The PDK used here is ASAP7 with modified .lib files: the timing, capacitance and power values were changed, while the .lef, .gds and wire RC files are unchanged. All results below are for the modified .lib, and differ from what the original PDK gives.

### config.mk
export PLATFORM = asap7
export DESIGN_NAME = vga_dac_out_pipe
export DESIGN_NICKNAME = d
export VERILOG_FILES = /design/src/rtl/vga_dac_out_pipe.sv
export SDC_FILE = /design/constraint.sdc
export NUM_CORES = 1
export LEC_CHECK = 0
export BUFFER_PORTS_ARGS = -buffer_cell BUFx2_ASAP7_75t_R
export CAP_MARGIN = 25
export CELL_PAD_IN_SITES_DETAIL_PLACEMENT = 0
export CELL_PAD_IN_SITES_GLOBAL_PLACEMENT = 1
export CORE_MARGIN = 1
export CORE_UTILIZATION = 40
export CORNER = TC
export CTS_CLUSTER_SIZE = 24
export DETAILED_ROUTE_END_ITERATION = 7
export PLACE_DENSITY = 0.88
export SYNTH_ARGS = -nofsm -noshare
export SYNTH_HDL_FRONTEND = slang
export SYNTH_SLANG_ARGS = --single-unit
export TC_NLDM_LIB_FILES = /design/modified/asap7sc7p5t_AO_RVT_TT_nldm_211120.lib /design/modified/asap7sc7p5t_INVBUF_RVT_TT_nldm_220122.lib /design/modified/asap7sc7p5t_OA_RVT_TT_nldm_211120.lib /design/modified/asap7sc7p5t_SIMPLE_RVT_TT_nldm_211120.lib /design/modified/asap7sc7p5t_SEQ_RVT_TT_nldm_220123.lib
### constraint.sdc
# times in ps, capacitances in fF
create_clock -name clk_i -period 795 [get_ports clk_i]
set_input_delay 198.75 -clock clk_i [delete_from_list [all_inputs] [get_ports clk_i]]
set_output_delay 198.75 -clock clk_i [all_outputs]
set_load 2 [all_outputs]
### src/rtl/vga_dac_out_pipe.sv
// ----------------------------------------------------------------------------
// vga_dac_out_pipe
//
// Colour output stage that sits between the pixel generator and a resistor
// ladder VGA DAC. It does four jobs:
//   - converts IN_W-bit colour to OUT_W-bit DAC codes by MSB replication,
//     truncation, or truncation with a 2x2 ordered (Bayer) dither;
//   - forces colour to zero outside the visible area or when disabled;
//   - delays colour, syncs and active_video by the same PIPE_STAGES cycles;
//   - applies the configured output polarity to each sync.
// Pixel, line and frame parity are tracked internally to select the dither
// threshold. The pipeline accepts one pixel per clock and never stalls.
//
// Ports
//   clk_i           in   1      pixel clock
//   rst_ni          in   1      asynchronous active-low reset
//   en_i            in   1      0 = force colour to 0 (syncs still pass)
//   active_video_i  in   1      1 = visible pixel
//   r_i/g_i/b_i     in   IN_W   colour in
//   hsync_i         in   1      horizontal sync, active-high
//   vsync_i         in   1      vertical sync, active-high
//   vga_r_o/g_o/b_o out  OUT_W  DAC codes
//   hsync_o         out  1      hsync, polarity HSYNC_POL
//   vsync_o         out  1      vsync, polarity VSYNC_POL
//   active_video_o  out  1      active_video delayed PIPE_STAGES cycles
//   frame_odd_o     out  1      current frame parity (debug)
// ----------------------------------------------------------------------------
module vga_dac_out_pipe #(
  parameter int IN_W        = 8,
  parameter int OUT_W       = 4,
  parameter int PIPE_STAGES = 2,
  parameter bit DITHER      = 1'b1,
  parameter bit HSYNC_POL   = 1'b0,
  parameter bit VSYNC_POL   = 1'b0
) (
  input  logic             clk_i,
  input  logic             rst_ni,
  input  logic             en_i,
  input  logic             active_video_i,
  input  logic [IN_W-1:0]  r_i,
  input  logic [IN_W-1:0]  g_i,
  input  logic [IN_W-1:0]  b_i,
  input  logic             hsync_i,
  input  logic             vsync_i,
  output logic [OUT_W-1:0] vga_r_o,
  output logic [OUT_W-1:0] vga_g_o,
  output logic [OUT_W-1:0] vga_b_o,
  output logic             hsync_o,
  output logic             vsync_o,
  output logic             active_video_o,
  output logic             frame_odd_o
);

  // Bits dropped by the conversion; <= 0 means the DAC is at least as wide.
  localparam int D = IN_W - OUT_W;

  // --------------------------------------------------------------------------
  // Parity tracking for the dither pattern
  // --------------------------------------------------------------------------
  logic x_par_q, x_par_d;
  logic y_par_q, y_par_d;
  logic f_q,     f_d;
  logic av_dly_q, vs_dly_q;   // one-cycle delayed inputs for edge detection

  logic vs_rise, av_fall;
  assign vs_rise = vsync_i & ~vs_dly_q;
  assign av_fall = av_dly_q & ~active_video_i;

  // NOTE: every signal assigned in always_comb gets a value on every path
  // (defaults first) so no latch is inferred.
  always_comb begin
    x_par_d = active_video_i ? ~x_par_q : 1'b0;
    y_par_d = y_par_q;
    // A new frame restarts line counting even if a line ends in the same cycle.
    if (vs_rise) begin
      y_par_d = 1'b0;
    end else if (av_fall) begin
      y_par_d = ~y_par_q;
    end
    f_d = f_q ^ vs_rise;
  end

  // NOTE: sequential state is updated with non-blocking assignments only, so
  // every register samples the pre-edge value of the others.
  always_ff @(posedge clk_i or negedge rst_ni) begin
    if (!rst_ni) begin
      x_par_q  <= 1'b0;
      y_par_q  <= 1'b0;
      f_q      <= 1'b0;
      av_dly_q <= 1'b0;
      vs_dly_q <= 1'b0;
    end else begin
      x_par_q  <= x_par_d;
      y_par_q  <= y_par_d;
      f_q      <= f_d;
      av_dly_q <= active_video_i;
      vs_dly_q <= vsync_i;
    end
  end

  assign frame_odd_o = f_q;

  // --------------------------------------------------------------------------
  // Blanking and colour conversion (stage 0 next-state)
  // --------------------------------------------------------------------------
  logic                       blank;
  logic [2:0][IN_W-1:0]       rgb_in;
  logic [2:0][OUT_W-1:0]      rgb_d;

  assign blank  = ~(active_video_i & en_i);
  assign rgb_in = blank ? '0 : {b_i, g_i, r_i};

  if (D <= 0) begin : g_expand
    // Widen by repeating the input MSB-first until OUT_W bits are filled.
    always_comb begin
      rgb_d = '0;
      for (int ch = 0; ch < 3; ch++) begin
        for (int i = 0; i < OUT_W; i++) begin
          rgb_d[ch][OUT_W-1-i] = rgb_in[ch][IN_W-1-(i % IN_W)];
        end
      end
    end
  end else if (D == 1 || !DITHER) begin : g_trunc
    always_comb begin
      rgb_d = '0;
      for (int ch = 0; ch < 3; ch++) begin
        rgb_d[ch] = OUT_W'(rgb_in[ch] >> D);
      end
    end
  end else begin : g_dither
    localparam int SH = D - 2;

    // Frame parity flips the pattern phase so static images average out over
    // two frames as well as over a 2x2 block.
    logic [1:0] thr;
    always_comb begin
      unique case ({y_par_q ^ f_q, x_par_q ^ f_q})
        2'b00:   thr = 2'd0;
        2'b01:   thr = 2'd2;
        2'b10:   thr = 2'd3;
        default: thr = 2'd1;
      endcase
    end

    // One spare bit catches overflow; an overflowing sum saturates instead of
    // wrapping a bright pixel to black.
    always_comb begin
      logic [IN_W:0] sum;
      rgb_d = '0;
      sum   = '0;
      for (int ch = 0; ch < 3; ch++) begin
        sum = {1'b0, rgb_in[ch]} + ((IN_W+1)'(thr) << SH);
        rgb_d[ch] = sum[IN_W] ? '1 : OUT_W'(sum >> D);
      end
    end
  end

  // --------------------------------------------------------------------------
  // Matched-latency pipeline
  // --------------------------------------------------------------------------
  // Syncs travel raw (active-high); polarity is applied after the last stage.
  logic [PIPE_STAGES-1:0][2:0][OUT_W-1:0] rgb_pipe_q;
  logic [PIPE_STAGES-1:0]                 hs_pipe_q;
  logic [PIPE_STAGES-1:0]                 vs_pipe_q;
  logic [PIPE_STAGES-1:0]                 av_pipe_q;

  // NOTE: the pipeline registers are reset on purpose: the DAC must show black
  // with inactive syncs the instant reset is asserted, even mid-line.
  always_ff @(posedge clk_i or negedge rst_ni) begin
    if (!rst_ni) begin
      rgb_pipe_q <= '0;
      hs_pipe_q  <= '0;
      vs_pipe_q  <= '0;
      av_pipe_q  <= '0;
    end else begin
      rgb_pipe_q[0] <= rgb_d;
      hs_pipe_q[0]  <= hsync_i;
      vs_pipe_q[0]  <= vsync_i;
      av_pipe_q[0]  <= active_video_i;
      for (int s = 1; s < PIPE_STAGES; s++) begin
        rgb_pipe_q[s] <= rgb_pipe_q[s-1];
        hs_pipe_q[s]  <= hs_pipe_q[s-1];
        vs_pipe_q[s]  <= vs_pipe_q[s-1];
        av_pipe_q[s]  <= av_pipe_q[s-1];
      end
    end
  end

  assign vga_r_o        = rgb_pipe_q[PIPE_STAGES-1][0];
  assign vga_g_o        = rgb_pipe_q[PIPE_STAGES-1][1];
  assign vga_b_o        = rgb_pipe_q[PIPE_STAGES-1][2];
  assign hsync_o        = HSYNC_POL ? hs_pipe_q[PIPE_STAGES-1] : ~hs_pipe_q[PIPE_STAGES-1];
  assign vsync_o        = VSYNC_POL ? vs_pipe_q[PIPE_STAGES-1] : ~vs_pipe_q[PIPE_STAGES-1];
  assign active_video_o = av_pipe_q[PIPE_STAGES-1];

endmodule

### asap7_excerpts/config.mk
# Some lines of asap7/config.mk
# A value set with ?= is a default, which the design's own settings replace.
export DONT_USE_CELLS          = *x1p*_ASAP7* *xp*_ASAP7*
export DONT_USE_CELLS          += SDF* ICG*
export IO_PLACER_H             ?= M4
export IO_PLACER_V             ?= M5
export MIN_ROUTING_LAYER       ?= M2
export MIN_CLK_ROUTING_LAYER   ?= M4
export MAX_ROUTING_LAYER       ?= M7
### asap7_excerpts/tech.lef
# Some lines of asap7/lef/asap7_tech_1x_201209.lef
LAYER M1
  TYPE ROUTING ;
  DIRECTION VERTICAL ;
  PITCH 0.036 ;
  WIDTH 0.018 ;
END M1
LAYER M2
  TYPE ROUTING ;
  DIRECTION HORIZONTAL ;
  WIDTH 0.018 ;
  PITCH 0.045 0.036 ;
END M2
LAYER M3
  TYPE ROUTING ;
  DIRECTION VERTICAL ;
  PITCH 0.036 ;
  WIDTH 0.018 ;
END M3
LAYER M4
  TYPE ROUTING ;
  DIRECTION HORIZONTAL ;
  PITCH 0.048 ;
  WIDTH 0.024 ;
END M4
LAYER M5
  TYPE ROUTING ;
  DIRECTION VERTICAL ;
  PITCH 0.048 ;
  WIDTH 0.024 ;
END M5
LAYER M6
  TYPE ROUTING ;
  DIRECTION HORIZONTAL ;
  PITCH 0.064 ;
  WIDTH 0.032 ;
END M6
LAYER M7
  TYPE ROUTING ;
  DIRECTION VERTICAL ;
  PITCH 0.064 ;
  WIDTH 0.032 ;
  TYPE ROUTING ;
  DIRECTION VERTICAL ;
END M7
# Some lines of asap7/lef/asap7sc7p5t_28_R_1x_220121a.lef
SITE asap7sc7p5t
  CLASS CORE ;
  SIZE 0.054 BY 0.270 ;
END asap7sc7p5t
### asap7_excerpts/setRC.tcl
# Some lines of asap7/setRC.tcl
# Resistance in kohm and capacitance in fF, per um of wire. Final timing uses extracted values instead.
set_layer_rc -layer M2 -resistance 4.62311E-02 -capacitance 1.84542E-01
set_layer_rc -layer M3 -resistance 3.63251E-02 -capacitance 1.53955E-01
set_layer_rc -layer M4 -resistance 2.03083E-02 -capacitance 1.89434E-01
set_layer_rc -layer M5 -resistance 1.93005E-02 -capacitance 1.71593E-01
set_layer_rc -layer M6 -resistance 1.18619E-02 -capacitance 1.76146E-01
set_layer_rc -layer M7 -resistance 1.25311E-02 -capacitance 1.47030E-01
set_wire_rc -signal -resistance 3.23151E-02 -capacitance 1.73323E-01
set_wire_rc -clock -resistance 5.13971E-02 -capacitance 1.44549E-01
### asap7_excerpts/modified/cells.lib
/* Modified .lib (not the original ASAP7 values) */
/* An excerpt, not the whole library; the values are the modified ones that the flow read. Cells:
   for some kinds of gate, the type with the most instances after synthesis of run 1. It also covers
   part of the worst setup path after synthesis of run 1. Delay tables are given for some arcs of
   that path, cut to the rows and columns near its slews and loads. Where several tables fit an
   arc's edges, the slowest sets its delay; tables that set no delay on this path are left out. The
   other tables are samples, cut to their first index points. All files have the units and
   conditions of the first. Other cells, attributes and tables are omitted. */
/* /design/modified/asap7sc7p5t_AO_RVT_TT_nldm_211120.lib (modified) */
library (asap7sc7p5t_AO_RVT_TT_nldm_211120) {
  delay_model : table_lookup;
  capacitive_load_unit (1,ff);
  leakage_power_unit : "1pW";
  time_unit : "1ps";
  voltage_unit : "1V";
  nom_voltage : 0.7;
  lu_table_template (delay_template_7x7_x1) {
    variable_1 : input_net_transition;
    variable_2 : total_output_net_capacitance;
  }
  cell (AO21x1_ASAP7_75t_R) {
    area : 0.08748;
    leakage_power () {
      value : 197.773;
    }
    pin (Y) {
      direction : output;
      function : "(A1 * A2) + (B)";
    }
    pin (A1) {
      direction : input;
      capacitance : 0.405898;
      rise_capacitance : 0.405898;
      fall_capacitance : 0.39966;
    }
    pin (A2) {
      direction : input;
      capacitance : 0.416115;
      rise_capacitance : 0.416115;
      fall_capacitance : 0.415815;
    }
    pin (B) {
      direction : input;
      capacitance : 0.416638;
      rise_capacitance : 0.412092;
      fall_capacitance : 0.416638;
    }
  }
  cell (AO221x1_ASAP7_75t_R) {
    area : 0.1458;
    pin (Y) {
      direction : output;
      function : "(A1 * A2) + (B1 * B2) + (C)";
      timing () {
        related_pin : "B2";
        timing_sense : positive_unate;
        timing_type : combinational;
        when : "(A1 * !A2 * B1 * !C)";
        cell_fall (delay_template_7x7_x1) {
          index_1 ("10, 20, 40");
          index_2 ("0.72, 1.44");
          values ( \
            "50.8475, 57.2117", \
            "55.8957, 62.27", \
            "66.2884, 72.6838" \
          );
        }
      }
    }
    pin (A1) {
      direction : input;
      capacitance : 0.344494;
      rise_capacitance : 0.339392;
      fall_capacitance : 0.344494;
    }
    pin (A2) {
      direction : input;
      capacitance : 0.319452;
      rise_capacitance : 0.317836;
      fall_capacitance : 0.319452;
    }
    pin (B1) {
      direction : input;
      capacitance : 0.37802;
      rise_capacitance : 0.377881;
      fall_capacitance : 0.37802;
    }
    pin (B2) {
      direction : input;
      capacitance : 0.354016;
      rise_capacitance : 0.354016;
      fall_capacitance : 0.349966;
    }
    pin (C) {
      direction : input;
      capacitance : 0.35161;
      rise_capacitance : 0.346934;
      fall_capacitance : 0.35161;
    }
  }
  cell (AO32x1_ASAP7_75t_R) {
    area : 0.11664;
    pin (Y) {
      direction : output;
      function : "(A1 * A2 * A3) + (B1 * B2)";
      timing () {
        related_pin : "A3";
        timing_sense : positive_unate;
        timing_type : combinational;
        when : "(A1 * A2 * B1 * !B2)";
        cell_fall (delay_template_7x7_x1) {
          index_1 ("10, 20");
          index_2 ("0.72, 1.44, 2.88");
          values ( \
            "55.3199, 61.4059, 71.5521", \
            "60.0388, 66.1398, 76.3206" \
          );
        }
      }
    }
    pin (A1) {
      direction : input;
      capacitance : 0.366751;
      rise_capacitance : 0.363913;
      fall_capacitance : 0.366751;
    }
    pin (A2) {
      direction : input;
      capacitance : 0.304317;
      rise_capacitance : 0.304317;
      fall_capacitance : 0.301623;
    }
    pin (A3) {
      direction : input;
      capacitance : 0.339689;
      rise_capacitance : 0.339689;
      fall_capacitance : 0.336567;
    }
    pin (B1) {
      direction : input;
      capacitance : 0.323427;
      rise_capacitance : 0.323427;
      fall_capacitance : 0.323417;
    }
    pin (B2) {
      direction : input;
      capacitance : 0.292827;
      rise_capacitance : 0.292827;
      fall_capacitance : 0.288696;
    }
  }
  cell (AOI22x1_ASAP7_75t_R) {
    area : 0.1458;
    pin (Y) {
      direction : output;
      function : "(!A1 * !B1) + (!A1 * !B2) + (!A2 * !B1) + (!A2 * !B2)";
      timing () {
        related_pin : "B2";
        timing_sense : negative_unate;
        timing_type : combinational;
        when : "(!A1 * !A2 * B1)";
        cell_fall (delay_template_7x7_x1) {
          index_1 ("20, 40");
          index_2 ("0.72, 1.44");
          values ( \
            "24.8202, 28.9321", \
            "32.2023, 37.7042" \
          );
        }
      }
    }
    pin (A1) {
      direction : input;
      capacitance : 0.782012;
      rise_capacitance : 0.782012;
      fall_capacitance : 0.769194;
    }
    pin (A2) {
      direction : input;
      capacitance : 0.879993;
      rise_capacitance : 0.879949;
      fall_capacitance : 0.879993;
    }
    pin (B1) {
      direction : input;
      capacitance : 0.713542;
      rise_capacitance : 0.713542;
      fall_capacitance : 0.712854;
    }
    pin (B2) {
      direction : input;
      capacitance : 0.818586;
      rise_capacitance : 0.808358;
      fall_capacitance : 0.818586;
    }
  }
}
/* /design/modified/asap7sc7p5t_INVBUF_RVT_TT_nldm_220122.lib (modified) */
library (asap7sc7p5t_INVBUF_RVT_TT_nldm_211120) {
  lu_table_template (delay_template_7x7_x1) {
    variable_1 : input_net_transition;
    variable_2 : total_output_net_capacitance;
  }
  power_lut_template (power_template_7x7_x1) {
    variable_1 : input_transition_time;
    variable_2 : total_output_net_capacitance;
  }
  cell (BUFx2_ASAP7_75t_R) {
    area : 0.0729;
    leakage_power () {
      value : 182.811;
    }
    pin (Y) {
      direction : output;
      function : "A";
      internal_power () {
        related_pin : "A";
        rise_power (power_template_7x7_x1) {
          index_1 ("5, 10");
          index_2 ("1.44, 2.88");
          values ( \
            "0.163365, 0.171178", \
            "0.159939, 0.167103" \
          );
        }
      }
    }
    pin (A) {
      direction : input;
      capacitance : 0.432766;
      rise_capacitance : 0.432766;
      fall_capacitance : 0.432726;
    }
  }
  cell (BUFx3_ASAP7_75t_R) {
    area : 0.08748;
    pin (Y) {
      direction : output;
      function : "A";
      timing () {
        related_pin : "A";
        timing_sense : positive_unate;
        timing_type : combinational;
        cell_fall (delay_template_7x7_x1) {
          index_1 ("5, 10, 20");
          index_2 ("1.44, 2.88, 5.76");
          values ( \
            "22.1305, 25.0927, 30.0918", \
            "24.3828, 27.3533, 32.3504", \
            "29.2899, 32.2344, 37.2038" \
          );
        }
      }
    }
    pin (A) {
      direction : input;
      capacitance : 0.509968;
      rise_capacitance : 0.509968;
      fall_capacitance : 0.509948;
    }
  }
  cell (INVx1_ASAP7_75t_R) {
    area : 0.04374;
    leakage_power () {
      value : 90.0395;
    }
    pin (Y) {
      direction : output;
      function : "!A";
      timing () {
        related_pin : "A";
        timing_sense : negative_unate;
        timing_type : combinational;
        cell_rise (delay_template_7x7_x1) {
          index_1 ("5, 10");
          index_2 ("0.72, 1.44");
          values ( \
            "8.70301, 12.4", \
            "10.9612, 14.636" \
          );
        }
      }
      internal_power () {
        related_pin : "A";
        rise_power (power_template_7x7_x1) {
          index_1 ("5, 10");
          index_2 ("0.72, 1.44, 2.88");
          values ( \
            "0.124008, 0.127252, 0.129444", \
            "0.118562, 0.121623, 0.12256" \
          );
        }
      }
    }
    pin (A) {
      direction : input;
      capacitance : 0.650924;
      rise_capacitance : 0.650924;
      fall_capacitance : 0.650629;
    }
  }
}
/* /design/modified/asap7sc7p5t_OA_RVT_TT_nldm_211120.lib (modified) */
library (asap7sc7p5t_OA_RVT_TT_nldm_211120) {
  lu_table_template (delay_template_7x7_x1) {
    variable_1 : input_net_transition;
    variable_2 : total_output_net_capacitance;
  }
  cell (OA211x2_ASAP7_75t_R) {
    area : 0.11664;
    leakage_power () {
      value : 364.426;
    }
    pin (Y) {
      direction : output;
      function : "(A1 * B * C) + (A2 * B * C)";
      timing () {
        related_pin : "A1";
        timing_sense : positive_unate;
        timing_type : combinational;
        cell_rise (delay_template_7x7_x1) {
          index_1 ("5, 10");
          index_2 ("1.44, 2.88, 5.76");
          values ( \
            "27.3517, 31.7045, 38.9721", \
            "28.8166, 33.175, 40.4339" \
          );
        }
      }
    }
    pin (A1) {
      direction : input;
      capacitance : 0.385593;
      rise_capacitance : 0.381667;
      fall_capacitance : 0.385593;
    }
    pin (A2) {
      direction : input;
      capacitance : 0.408357;
      rise_capacitance : 0.408154;
      fall_capacitance : 0.408357;
    }
    pin (B) {
      direction : input;
      capacitance : 0.311111;
      rise_capacitance : 0.311111;
      fall_capacitance : 0.306164;
    }
    pin (C) {
      direction : input;
      capacitance : 0.319519;
      rise_capacitance : 0.319519;
      fall_capacitance : 0.312726;
    }
  }
}
/* /design/modified/asap7sc7p5t_SIMPLE_RVT_TT_nldm_211120.lib (modified) */
library (asap7sc7p5t_SIMPLE_RVT_TT_nldm_211120) {
  lu_table_template (delay_template_7x7_x1) {
    variable_1 : input_net_transition;
    variable_2 : total_output_net_capacitance;
  }
  cell (AND3x1_ASAP7_75t_R) {
    area : 0.08748;
    leakage_power () {
      value : 130.988;
    }
    pin (Y) {
      direction : output;
      function : "(A * B * C)";
    }
    pin (A) {
      direction : input;
      capacitance : 0.489497;
      rise_capacitance : 0.488955;
      fall_capacitance : 0.489497;
    }
    pin (B) {
      direction : input;
      capacitance : 0.459002;
      rise_capacitance : 0.459002;
      fall_capacitance : 0.449114;
    }
    pin (C) {
      direction : input;
      capacitance : 0.458401;
      rise_capacitance : 0.458401;
      fall_capacitance : 0.4476;
    }
  }
  cell (AND4x1_ASAP7_75t_R) {
    area : 0.10206;
    pin (Y) {
      direction : output;
      function : "(A * B * C * D)";
      timing () {
        related_pin : "D";
        timing_sense : positive_unate;
        timing_type : combinational;
        cell_rise (delay_template_7x7_x1) {
          index_1 ("5, 10, 20");
          index_2 ("0.72, 1.44");
          values ( \
            "52.3718, 59.7357", \
            "53.9795, 61.3427", \
            "56.7381, 64.0892" \
          );
        }
      }
    }
    pin (A) {
      direction : input;
      capacitance : 0.493535;
      rise_capacitance : 0.492574;
      fall_capacitance : 0.493535;
    }
    pin (B) {
      direction : input;
      capacitance : 0.458592;
      rise_capacitance : 0.458592;
      fall_capacitance : 0.44917;
    }
    pin (C) {
      direction : input;
      capacitance : 0.455922;
      rise_capacitance : 0.455922;
      fall_capacitance : 0.444955;
    }
    pin (D) {
      direction : input;
      capacitance : 0.471257;
      rise_capacitance : 0.471257;
      fall_capacitance : 0.460486;
    }
  }
  cell (NAND2x1_ASAP7_75t_R) {
    area : 0.08748;
    leakage_power () {
      value : 145.064;
    }
    pin (Y) {
      direction : output;
      function : "(!A) + (!B)";
      timing () {
        related_pin : "A";
        timing_sense : negative_unate;
        timing_type : combinational;
        cell_rise (delay_template_7x7_x1) {
          index_1 ("5, 10, 20");
          index_2 ("0.72, 1.44");
          values ( \
            "19.8203, 25.4819", \
            "23.0967, 28.9441", \
            "30.0838, 35.8211" \
          );
        }
      }
    }
    pin (A) {
      direction : input;
      capacitance : 1.00008;
      rise_capacitance : 1.00008;
      fall_capacitance : 0.963511;
    }
    pin (B) {
      direction : input;
      capacitance : 1.00023;
      rise_capacitance : 0.998731;
      fall_capacitance : 1.00023;
    }
  }
  cell (NOR2x1_ASAP7_75t_R) {
    area : 0.08748;
    leakage_power () {
      value : 128.839;
    }
    pin (Y) {
      direction : output;
      function : "(!A * !B)";
      timing () {
        related_pin : "A";
        timing_sense : negative_unate;
        timing_type : combinational;
        cell_rise (delay_template_7x7_x1) {
          index_1 ("5, 10");
          index_2 ("0.72, 1.44");
          values ( \
            "12.7247, 16.5714", \
            "14.7862, 18.6633" \
          );
        }
      }
    }
    pin (A) {
      direction : input;
      capacitance : 0.941278;
      rise_capacitance : 0.905918;
      fall_capacitance : 0.941278;
    }
    pin (B) {
      direction : input;
      capacitance : 0.956149;
      rise_capacitance : 0.956149;
      fall_capacitance : 0.953827;
    }
  }
  cell (OR2x2_ASAP7_75t_R) {
    area : 0.08748;
    leakage_power () {
      value : 214.766;
    }
    pin (Y) {
      direction : output;
      function : "(A) + (B)";
      timing () {
        related_pin : "A";
        timing_sense : positive_unate;
        timing_type : combinational;
        cell_rise (delay_template_7x7_x1) {
          index_1 ("5, 10, 20");
          index_2 ("1.44, 2.88");
          values ( \
            "22.9888, 27.1807", \
            "25.1808, 29.3924", \
            "29.3648, 33.5221" \
          );
        }
      }
    }
    pin (A) {
      direction : input;
      capacitance : 0.440844;
      rise_capacitance : 0.431048;
      fall_capacitance : 0.440844;
    }
    pin (B) {
      direction : input;
      capacitance : 0.453065;
      rise_capacitance : 0.453065;
      fall_capacitance : 0.452016;
    }
  }
  cell (TIEHIx1_ASAP7_75t_R) {
    area : 0.04374;
    leakage_power () {
      value : 1.39416;
    }
    pin (H) {
      direction : output;
      function : "1";
    }
  }
  cell (XNOR2x2_ASAP7_75t_R) {
    area : 0.16038;
    leakage_power () {
      value : 392.651;
    }
    pin (Y) {
      direction : output;
      function : "(A * B) + (!A * !B)";
      timing () {
        related_pin : "A";
        timing_sense : positive_unate;
        timing_type : combinational;
        when : "B";
        cell_rise (delay_template_7x7_x1) {
          index_1 ("5, 10, 20");
          index_2 ("1.44, 2.88");
          values ( \
            "26.5895, 31.0768", \
            "27.9914, 32.4782", \
            "30.7212, 35.1931" \
          );
        }
      }
    }
    pin (A) {
      direction : input;
      capacitance : 0.855936;
      rise_capacitance : 0.852186;
      fall_capacitance : 0.855936;
    }
    pin (B) {
      direction : input;
      capacitance : 0.827506;
      rise_capacitance : 0.827506;
      fall_capacitance : 0.735478;
    }
  }
}
/* /design/modified/asap7sc7p5t_SEQ_RVT_TT_nldm_220123.lib (modified) */
library (asap7sc7p5t_SEQ_RVT_TT_nldm_220123) {
  lu_table_template (delay_template_7x7) {
    variable_1 : input_net_transition;
    variable_2 : total_output_net_capacitance;
  }
  power_lut_template (passive_power_template_7x1) {
    variable_1 : input_transition_time;
  }
  cell (DFFASRHQNx1_ASAP7_75t_R) {
    area : 0.37908;
    leakage_power () {
      value : 366.465;
    }
    pin (QN) {
      direction : output;
      function : "IQN";
      timing () {
        related_pin : "CLK";
        timing_sense : non_unate;
        timing_type : rising_edge;
        cell_rise (delay_template_7x7) {
          index_1 ("5, 10");
          index_2 ("0.72, 1.44");
          values ( \
            "86.1605, 94.874", \
            "89.058, 97.7686" \
          );
        }
      }
    }
    pin (CLK) {
      direction : input;
      capacitance : 0.374948;
      rise_capacitance : 0.374948;
      fall_capacitance : 0.373488;
      internal_power () {
        when : "(!D * !RESETN * !SETN * !QN)";
        rise_power (passive_power_template_7x1) {
          index_1 ("5, 10");
          values ( \
            "0.299056, 0.295801" \
          );
        }
      }
    }
    pin (D) {
      direction : input;
      capacitance : 0.45496;
      rise_capacitance : 0.45496;
      fall_capacitance : 0.452592;
    }
    pin (RESETN) {
      direction : input;
      capacitance : 0.59923;
      rise_capacitance : 0.59923;
      fall_capacitance : 0.597232;
    }
    pin (SETN) {
      direction : input;
      capacitance : 0.874355;
      rise_capacitance : 0.872564;
      fall_capacitance : 0.874355;
    }
    ff (IQN,IQNN) {
      clear : "!SETN";
      clocked_on : "CLK";
      next_state : "!D";
      preset : "!RESETN";
    }
  }
}
The following results are with the modified .lib, not the original.
; ---- The excerpt's cells in the synthesized netlist of run 1
[synth_cells_by_type]
columns = lib_cell, count, area_um2
row1 = INVx1, 36, 1.575
row2 = DFFASRHQNx1, 33, 12.510
row3 = BUFx2, 18, 1.312
row4 = OA211x2, 6, 0.700
row5 = AND3x1, 5, 0.437
row6 = NAND2x1, 5, 0.437
row7 = AND4x1, 4, 0.408
row8 = NOR2x1, 4, 0.350
row9 = AO21x1, 3, 0.262
row10 = OR2x2, 3, 0.262
row11 = XNOR2x2, 2, 0.321
row12 = AO32x1, 2, 0.233
row13 = AO221x1, 1, 0.146
row14 = AOI22x1, 1, 0.146
row15 = BUFx3, 1, 0.087
row16 = TIEHIx1, 1, 0.044
row17 = other types (14), 28, 3.616
row18 = total, 153, 22.847

; ---- Worst setup path after synthesis of run 1, arc by arc
; No wires, ideal clock.
[synth_launch]
path_kind = input to register
port_arrival_ps = 198.8
[synth_arcs]
columns = lib_cell, pins, edges, input_transition_ps, fanout, load_fF, cell_delay_ps, t_out_ps
row1 = AND4x1, D to Y, rise to rise, 0.0, 1, 0.81, 51.7, 250.4
row2 = AOI22x1, B2 to Y, rise to fall, 27.4, 2, 1.35, 31.6, 282.0
row3 = AO221x1, B2 to Y, fall to fall, 38.0, 1, 0.34, 61.9, 343.9
row4 = AO32x1, A3 to Y, fall to fall, 17.8, 1, 0.51, 57.2, 401.1
row5 = BUFx3, A to Y, fall to fall, 19.0, 1, 0.45, 26.8, 427.9
[synth_path_end]
t_arrival_ps = 427.9
required_time_ps = 781.1
path_slack_ps = 353.3

The following results are with the modified .lib, not the original.
==> metrics.md, run 1 <==
| Metric | Value |
|---|---|
| Clk sinks | `33` |
| Die X | `about 9.6 µm` |
| Max-cap violations | `0` |
| DP Area | `between 20 and 30 µm²` |
| Leakage power | `roughly 0.024 µW` |
| Total power | `~100 µW` |
| CP max FO | `3` |
| Share of the synthesized area in the top cell type | `between 50% and 60%` |
| R2R cell count | `4` |
| Critical Path RT | `between 500 and 600 ps` |
| Run status | `finished, final reports clean` |
| Die H | `roughly 9.6 µm` |
| Fmax | `2240 MHz` |
| Initial Util | `41.75%` |
| Hold endpoint | `vga_b_o[2]$_DFF_PN0_` |
| Worst hold path stage count | `1` |
| Final instance area | `~28 µm²` |
| Cell variety after synth | `30` |
| Longest Clk Path Bufs | `2` |
| Final antenna-violating net count | `0` |
| Final period util | `a little under three fifths` |
| RSZ-0062 raised after global routing | `no` |
| Final core occ | `about half` |
| Htree depth | `2` |
| Transition time of the tightest slew-check pin | `approximately 160 ps` |
| Critical path capture point type | `output port` |
| Final hold viol count | `0` |
| Post-DP HPWL | `240.6 µm` |
| Placer Congestion | `between 0.4 and 0.5` |
| Synth Register Bits | `33` |
| ANT cells | `0` |
| Detailed-router iteration count before antenna repair | `2` |
| HP Class | `reg2reg` |
| Row count | `27` |
| Final TNS setup | `0 ps` |
| Commonest cells after routing, fill and taps aside | `BUFx2, INVx1, DFFASRHQNx1, TIEHIx1, OA211x2` |
| Ranking of synthesized cells by area | `DFFASRHQNx1, INVx1, BUFx2, OA211x2, OA21x2` |
| Synthesized area | `roughly 23 µm²` |
| Most common cell after layout, fill and taps aside | `BUFx2` |
| Worst clock skew | `5.025 ps` |
| Wirelength, routed | `310 µm` |
| Routed vias/inst | `roughly 5.1` |
| Final Max Tran Viols | `0` |
| Top Ports | `46` |
| Final min period | `446.4 ps` |
| Vias | `around 1400` |
| Clock Tree Root | `BUFx2` |
| Worst-Skew Late Latency | `65 ps` |
| Nets | `242` |
| Total gr overflow | `0` |
| Die ar. | `approximately 91 µm²` |
| Max-Slew Margin vs Limit | `~50%` |
| Syn Inst Count | `approximately 150` |
| RR Startpoint | `y_par_q$_DFFE_PN0P_` |
| Hold_buf cts | `0` |
| FF-to-FF setup slack | `about 400 ps` |
| Global-route wire length before repair | `503 µm` |
| Setup Viol. Count Final | `0` |
| Gr usage total | `4.484%` |
| Pin count of the biggest net entering global routing | `34` |
| Sequential cell area fraction in the yosys report | `around 55%` |
| Ratio of cells with drive above 1 in the final layout | `34.74%` |
| CTS resizes | `0` |
| Num CTS Buffers | `5` |
| PD cells | `3647 nW/µm²` |
| HP Start | `rgb_pipe_q[10]$_DFF_PN0_` |
| Vias in the first global route | `approximately 1200` |
| Syn-to-layout area delta | `22.72%` |
| Max VDD drop | `approximately 0.77 mV` |
| Port-buffer cells | `39` |
| Iteration-0 DRC Markers | `11` |
| Critical path type | `reg2out` |
| TritonCTS clock tree | `built` |
| Setup Fix Bufs, Post-CTS | `0` |
| Yosys top cell by area | `DFFASRHQNx1` |
| Post-Syn Area per Cell | `approximately 0.15 µm²` |
| CP Launch Type | `flop` |
| Clock transition at path regs | `35 ps` |
| Ys Warns | `1` |
| CP arrival | `248 ps` |
| WL per Instance | `1.161 µm` |
| DRC violations left | `0` |
| Reg2reg end | `rgb_pipe_q[3]$_DFF_PN0_` |
| WHS | `about 70 ps` |
| CORE AREA | `approximately 55 µm²` |
[where the power goes]
group          internal, µW  switching (µW)
logic                  13.1            15.7
clock network          14.1            13.6
registers              43.6            2.16
[worst max path at each step]
stage / startpoint / endpoint / slack [ps]
CTS: frame_odd_o$_DFF_PN0_ / frame_odd_o / 344
detailed placement: active_video_i / rgb_pipe_q[5]$_DFF_PN0_ / 285
global route: frame_odd_o$_DFF_PN0_ / frame_odd_o / 335
finish: frame_odd_o$_DFF_PN0_ / frame_odd_o / 349
floorplan: g_i[2] / rgb_pipe_q[5]$_DFF_PN0_ / 353
global placement: active_video_i / rgb_pipe_q[5]$_DFF_PN0_ / 290
[kinds of logic after synthesis]
group / count (synthesis) / synth area share (%)
buffers and inverters: 55 / 13.02
flip-flops: 33 / 54.75
AND/OR/NAND/NOR: 32 / 13.34
AO/OA/AOI/OAI: 28 / 15.89
XOR/XNOR: 4 / 2.808
other: 1 / 0.1914
[per-layer routing]
layer	wire length, µm	share of wire [%]	GRT usage [%]	vias to the layer above
M2	109	35	8.460	709
M6	0	0	0	0
M3	139	45	8.045	56
M7	0	0	0	-
M5	27	8.7	3.167	0
M4	33	11	2.710	27
M1	-	-	-	558
[metrics by stage]
stage / worst slack, ps / instances
floorplan: 353.3 / 185
global placement: 289.8 / 259
detailed placement: 285.3 / 259
CTS: 343.5 / 267
global route: 334.7 / 267
finish: 348.6 / 267
[Yosys cell counts (all sizes together)]
library cell,instances
AO21,3
BUF,19
TIEHI,1
AOI21,1
AO32,2
OAI21,3
OA211,6
INV,36
NOR2,4
AND5,1
OR3,3
AOI22,1
XOR2,2
NAND3,2
AOI211,1
NAND2,5
DFFASRHQN,33
AND3,6
OR2,3
OA21,5
AO22,1
AND2,4
AO221,1
XNOR2,2
AND4,4
AO31,1
OAI22,1
OA221,2
[flip-flops by register name, summed over array words and instances, names as in the netlist]
register / cells
vga_b_o: 4
hs_pipe_q: 2
vga_g_o: 4
vga_r_o: 4
y_par_q: 1
vs_pipe_q: 2
frame_odd_o: 1
rgb_pipe_q: 12
x_par_q: 1
av_pipe_q: 2
[critical path, stage by stage, from the launching register on]
cell and delay (ps):
DFFASRHQNx1 127, INVx1 22, BUFx2 33
[final cells by class]
type	count	area [µm²]
multi-input combinational	64	7.319
timing repair buffer	39	2.843
tap	54	1.575
clock inverter	1	0.05832
clock buffer	7	0.7144
fill	305	26.68
inverter	36	1.575
tie	33	1.443
sequential	33	12.51
(Power assumes the default switching activity.)
==> inputs of run 2 (changes only) <==
==> constraint.sdc (replaced) <==
# times in ps, capacitances in fF
create_clock -name clk_i -period 440 [get_ports clk_i]
set_input_delay 110 -clock clk_i [delete_from_list [all_inputs] [get_ports clk_i]]
set_output_delay 110 -clock clk_i [all_outputs]
set_load 2 [all_outputs]
The following results are with the modified .lib, not the original.
==> run 2 against run 1 <==
Effect of this change:
- worst hold slack worse by 35 ps
- sequential share of layout area is 0.12 points higher
- global-route usage up 0.25 points
- die area did not move
- worst setup slack got worse by 300 ps
- non-clock buffer count grew 1
- critical path depth rose by 2
- sequential power rose by 81%
- register-to-register slack worse by 350 ps
- count of clock-buffer cells in the layout did not move
- via count is 1.2% higher
==> metrics.md, run 2 (synthesized netlist as in run 1, its figures left out) <==
| Metric | Value |
|---|---|
| Run status | `finished, final reports clean` |
| Biggest register | `rgb_pipe_q` |
| CTS resizes | `0` |
| Max reg flops | `12` |
| Switch share | `between 30 and 40%` |
| DRC violations left | `0` |
| WL per Instance | `about 1.2 µm` |
| Crit path from | `y_par_q$_DFFE_PN0P_` |
| Iteration-0 DRC Markers | `17` |
| Worst clock skew | `about 4.1 ps` |
| Row count | `27` |
| Top Ports | `between 40 and 50` |
| Grt M3 use | `a little under a tenth` |
| Seq pwr share | `between 40% and 50%` |
| Most common cell after layout, fill and taps aside | `BUFx2` |
| RSZ-0062 raised after global routing | `no` |
| Initial Util | `between 40% and 50%` |
| Clk sinks | `33` |
| CP arrival | `around 430 ps` |
| Commonest cells after routing, fill and taps aside | `BUFx2, INVx1, DFFASRHQNx1, TIEHIx1, OA211x2` |
| Critical path capture point type | `flop` |
| Clock Tree Root | `BUFx2` |
| Placer Congestion | `slightly below 0.5` |
| PD cells | `6339 nW/µm²` |
| Syn-to-layout area delta | `22.40%` |
| Final TNS setup | `0 ps` |
| RR Startpoint | `y_par_q$_DFFE_PN0P_` |
| Vias | `~1400` |
| Final antenna-violating net count | `0` |
| Wirelength, routed | `between 300 and 400 µm` |
| Clock Power Share | `23.7%` |
| Max VDD drop | `between 1 and 1.5 mV` |
| CP max FO | `8` |
| GRT busiest layer | `M3` |
| Worst-Skew Late Latency | `63 ps` |
| Fmax | `approximately 2600 MHz` |
| CP Launch Type | `flop` |
| Final min period | `about 390 ps` |
| Final Max Tran Viols | `0` |
| Die ar. | `just over 90 µm²` |
| Post-DP HPWL | `~260 µm` |
| CORE AREA | `about 55 µm²` |
| Critical path type | `reg2reg` |
| Cell-internal power | `roughly 120 µW` |
| Global-route wire length before repair | `535 µm` |
| Vias in the first global route | `between 1000 and 1500` |
| Total gr overflow | `0` |
| Pin count of the biggest net entering global routing | `34` |
| Grt M2 use | `8.115%` |
| Htree depth | `2` |
| Transition time of the tightest slew-check pin | `157.7 ps` |
| HP Class | `in2reg` |
| Longest Clk Path Bufs | `2` |
| M4 GRT Util | `under 10%` |
| Num CTS Buffers | `5` |
| WHS | `roughly 35 ps` |
| Clock transition at path regs | `about 32 ps` |
| Critical Path RT | `approximately 480 ps` |
| Switching pwr | `about 55 µW` |
| Setup Fix Bufs, Post-CTS | `0` |
| Final hold viol count | `0` |
| ANT cells | `0` |
| Gr usage total | `under 10%` |
| Ratio of cells with drive above 1 in the final layout | `34.74%` |
| Max-Slew Margin vs Limit | `between 50% and 60%` |
| TritonCTS clock tree | `built` |
| Combinational group share of total power | `about 30%` |
| Leakage power | `around 0.024 µW` |
| Die H | `approximately 9.6 µm` |
| Final period util | `88.97%` |
| Routed vias/inst | `5.116` |
| Hold_buf cts | `0` |
| Setup Viol. Count Final | `0` |
| Nets | `between 200 and 250` |
| HP Start | `hsync_i` |
| Port-buffer cells | `39` |
| Die X | `roughly 9.6 µm` |
| Max-cap violations | `0` |
| Detailed-router iteration count before antenna repair | `2` |
[run 2: worst paths after layout]
path                                             to  slack [ps]  cells after the start
setup / recovery            rgb_pipe_q[3]$_DFF_PN0_          49                      4
hold / removal               hs_pipe_q[0]$_DFF_PN0_          35                      1
setup reg to reg            rgb_pipe_q[3]$_DFF_PN0_          49                      4
hold reg to reg                vga_b_o[3]$_DFF_PN0_          72                      1
max in group asynchronous   rgb_pipe_q[7]$_DFF_PN0_         351                      1
min in group asynchronous  rgb_pipe_q[11]$_DFF_PN0_          44                      1
[run 2: power groups by stage]
stage | clock network [µW] | logic [µW] | registers [µW]
floorplan | 0 | 42.4 | 84.9
global placement | 0 | 52.2 | 85.0
detailed placement | 0 | 52.8 | 85.2
CTS | 43.4 | 52.9 | 82.8
global route | 45.6 | 55.6 | 83.1
finish | 41.9 | 52.5 | 82.8
[run 2: critical path: stages (launching register included)]
cell and delay [ps]:
DFFASRHQNx1 125, XOR2x2 68, AO22x2 66, AND5x1 80, OA21x2 27
[run 2: stage by stage]
stage          area [µm²]  cells  total power [µW]  utilization, %  worst slack, ps
4_1_cts             27.96    267             179.1           51.11            48.48
3_5_place_dp        27.35    260             138.0           49.99            57.45
5_1_grt             27.96    267             184.4           51.11            38.68
2_1_floorplan       24.25    185             127.2               -            74.31
3_3_place_gp        27.35    260             137.3           49.99            60.67
6_report            27.96    267             177.3           51.11            48.51
[run 2: area by class of cell]
class / instances / area (µm²)
clock buffer: 7 / 0.6124
fill: 315 / 26.75
inverter: 36 / 1.575
multi-input combinational: 64 / 7.319
sequential: 33 / 12.51
tap: 54 / 1.575
tie: 33 / 1.443
timing repair buffer: 40 / 2.931
[run 2: per-layer routing]
layer	up-vias	wire [µm]	part of all wire, %
M1	559	-	-
M2	714	106	33
M3	65	161	49
M4	28	33	10
M5	0	25	7.7
M6	0	0	0
M7	-	0	0
==> inputs of run 3 (changes only) <==
--- a/config.mk
+++ b/config.mk
@@ -14,6 +14,7 @@
 export CORNER = TC
 export CTS_CLUSTER_SIZE = 24
 export DETAILED_ROUTE_END_ITERATION = 7
+export GPL_ROUTABILITY_DRIVEN = 0
 export PLACE_DENSITY = 0.88
 export SYNTH_ARGS = -nofsm -noshare
 export SYNTH_HDL_FRONTEND = slang
==> constraint.sdc (replaced) <==
# times in ps, capacitances in fF
create_clock -name clk_i -period 490 [get_ports clk_i]
set_input_delay 122.5 -clock clk_i [delete_from_list [all_inputs] [get_ports clk_i]]
set_output_delay 122.5 -clock clk_i [all_outputs]
set_load 2 [all_outputs]
The following results are with the modified .lib, not the original.
==> run 3 against run 2 <==
Effect of this change:
- sequential cell count unchanged
- worst setup slack gained 45 ps
- total power decreased by 6.4%
- via count shrank 2.4%
- count of clock-buffer cells in the layout stayed put
- clock skew rose by 0.76 ps
- die area unchanged
- largest power group unchanged
==> metrics.md, run 3 (synthesized netlist as in run 1, its figures left out) <==
| Metric | Value |
|---|---|
| Setup Fix Bufs, Post-CTS | `0` |
| Detailed-router iteration count before antenna repair | `2` |
| Critical Path RT | `about 530 ps` |
| Clk sinks | `33` |
| PD cells | `slightly below 6000 nW/µm²` |
| Hold endpoint | `hs_pipe_q[0]$_DFF_PN0_` |
| Final period util | `between 80 and 90%` |
| Total power | `between 150 and 200 µW` |
| Routed vias/inst | `4.993` |
| Critical path type | `reg2reg` |
| Hold_buf cts | `0` |
| Clock transition at path regs | `roughly 35 ps` |
| Final Max Tran Viols | `0` |
| Setup Viol. Count Final | `0` |
| Total gr overflow | `0` |
| Fmax | `~2500 MHz` |
| Worst hold path stage count | `1` |
| Die ar. | `91.34 µm²` |
| R2R cell count | `4` |
| RR Startpoint | `y_par_q$_DFFE_PN0P_` |
| Global-route wire length before repair | `about 540 µm` |
| ANT cells | `0` |
| Run status | `finished, final reports clean` |
| Max VDD drop | `1.410 mV` |
| Clock Tree Root | `BUFx2` |
| Most common cell after layout, fill and taps aside | `BUFx2` |
| Gr usage total | `around 4.8%` |
| Leakage power | `approximately 0.024 µW` |
| Cell-internal power | `between 100 and 150 µW` |
| Nets | `242` |
| Final TNS setup | `0 ps` |
| HP Class | `in2reg` |
| Ratio of cells with drive above 1 in the final layout | `34.74%` |
| Worst clock skew | `between 4 and 5 ps` |
| Pin count of the biggest net entering global routing | `34` |
| Reg2reg end | `rgb_pipe_q[3]$_DFF_PN0_` |
| Biggest register | `rgb_pipe_q` |
| CP max FO | `8` |
| Commonest cells after routing, fill and taps aside | `BUFx2, INVx1, DFFASRHQNx1, TIEHIx1, OA211x2` |
| Die H | `~9.6 µm` |
| CTS resizes | `0` |
| Max-Slew Margin vs Limit | `between 50% and 60%` |
| Vias in the first global route | `between 1000 and 1500` |
| Transition time of the tightest slew-check pin | `157.6 ps` |
| Final Non-Filler Cells | `~270` |
| Num CTS Buffers | `5` |
| Max-cap violations | `0` |
| Post-Place Cells | `roughly 260` |
| Port-buffer cells | `39` |
| Initial Util | `about two fifths` |
| RSZ-0062 raised after global routing | `no` |
| Seq pwr share | `between 40% and 50%` |
| Max reg flops | `12` |
| Final hold viol count | `0` |
| Longest Clk Path Bufs | `2` |
| Worst-Skew Late Latency | `approximately 65 ps` |
| Syn-to-layout area delta | `22.72%` |
| Htree depth | `2` |
| Row count | `27` |
| Iteration-0 DRC Markers | `13` |
| HP Start | `hsync_i` |
| Top Ports | `46` |
| Switching pwr | `a little over 50 µW` |
| Switch share | `30.76%` |
| Critical path capture point type | `flop` |
| FF-to-FF setup slack | `about 94 ps` |
| DRC violations left | `0` |
| Final antenna-violating net count | `0` |
| Final min period | `396.3 ps` |
| WL per Instance | `1.187 µm` |
| Combinational group share of total power | `around 28%` |
| CORE AREA | `54.72 µm²` |
| CP arrival | `around 440 ps` |
| Die X | `9.557 µm` |
| Vias | `~1300` |
| TritonCTS clock tree | `built` |
| Clock Power Share | `a little over a quarter` |
| Wirelength, routed | `317 µm` |
| CP Launch Type | `flop` |
| Post-DP HPWL | `~250 µm` |
[run 3: cell types whose count changed in the layout (fill, tap and decap cells not counted)]
cell   change
BUFx2      -1
BUFx3      -1
BUFx8      +1
INVx2      +1
[run 3: power by group through the flow]
stage | sequential [µW] | combinational [µW] | clock [µW]
after floorplan | 76.2 | 38.0 | 0
after global placement | 76.4 | 46.6 | 0
after detailed placement | 76.4 | 47.1 | 0
after CTS | 74.4 | 47.4 | 45.5
after global routing | 74.7 | 50.2 | 48.2
final | 74.4 | 46.8 | 44.8
[run 3: worst max path at each step]
| stage | endpoint | start | slack (ps) |
|---|---|---|---|
| 2_1_floorplan | rgb_pipe_q[3]$_DFF_PN0_ | y_par_q$_DFFE_PN0P_ | 124 |
| 3_3_place_gp | rgb_pipe_q[5]$_DFF_PN0_ | active_video_i | 62 |
| 5_1_grt | rgb_pipe_q[3]$_DFF_PN0_ | y_par_q$_DFFE_PN0P_ | 85 |
| 3_5_place_dp | rgb_pipe_q[5]$_DFF_PN0_ | active_video_i | 58 |
| 4_1_cts | rgb_pipe_q[3]$_DFF_PN0_ | y_par_q$_DFFE_PN0P_ | 91 |
| 6_report | rgb_pipe_q[3]$_DFF_PN0_ | y_par_q$_DFFE_PN0P_ | 94 |
[run 3: through the flow]
step                utilization (%)  setup slack, ps  cell area [µm²]  hold WS, ps
floorplan                         -            124.3            24.25        77.87
CTS                           51.24            91.01            28.04        40.04
global placement              49.83            61.91            27.26        77.93
global route                  51.24            84.70            28.04        34.95
detailed placement            49.83            58.33            27.26        78.84
finish                        51.24            93.71            28.04        44.07
[run 3: critical path, stage by stage (launching register included)]
cell and delay, ps:
DFFASRHQNx1 130, XOR2x2 69, AO22x2 66, AND5x1 79, OA21x2 26
[run 3: metal layers]
metal	GRT usage [%]	wire length, µm	share of wire [%]
M4	2.526	30	9.5
M6	0	0	0
M7	0	0	0
M2	8.699	109	34
M5	3.407	28	8.8
M3	9.068	148	47
[run 3: layout make-up]
type                       instances  area [µm²]
timing repair buffer              39       2.843
sequential                        33       12.51
multi-input combinational         64       7.319
inverter                          36       1.575
clock buffer                       7      0.7144
tap                               54       1.575
tie                               33       1.443
clock inverter                     1     0.05832
fill                             304       26.68
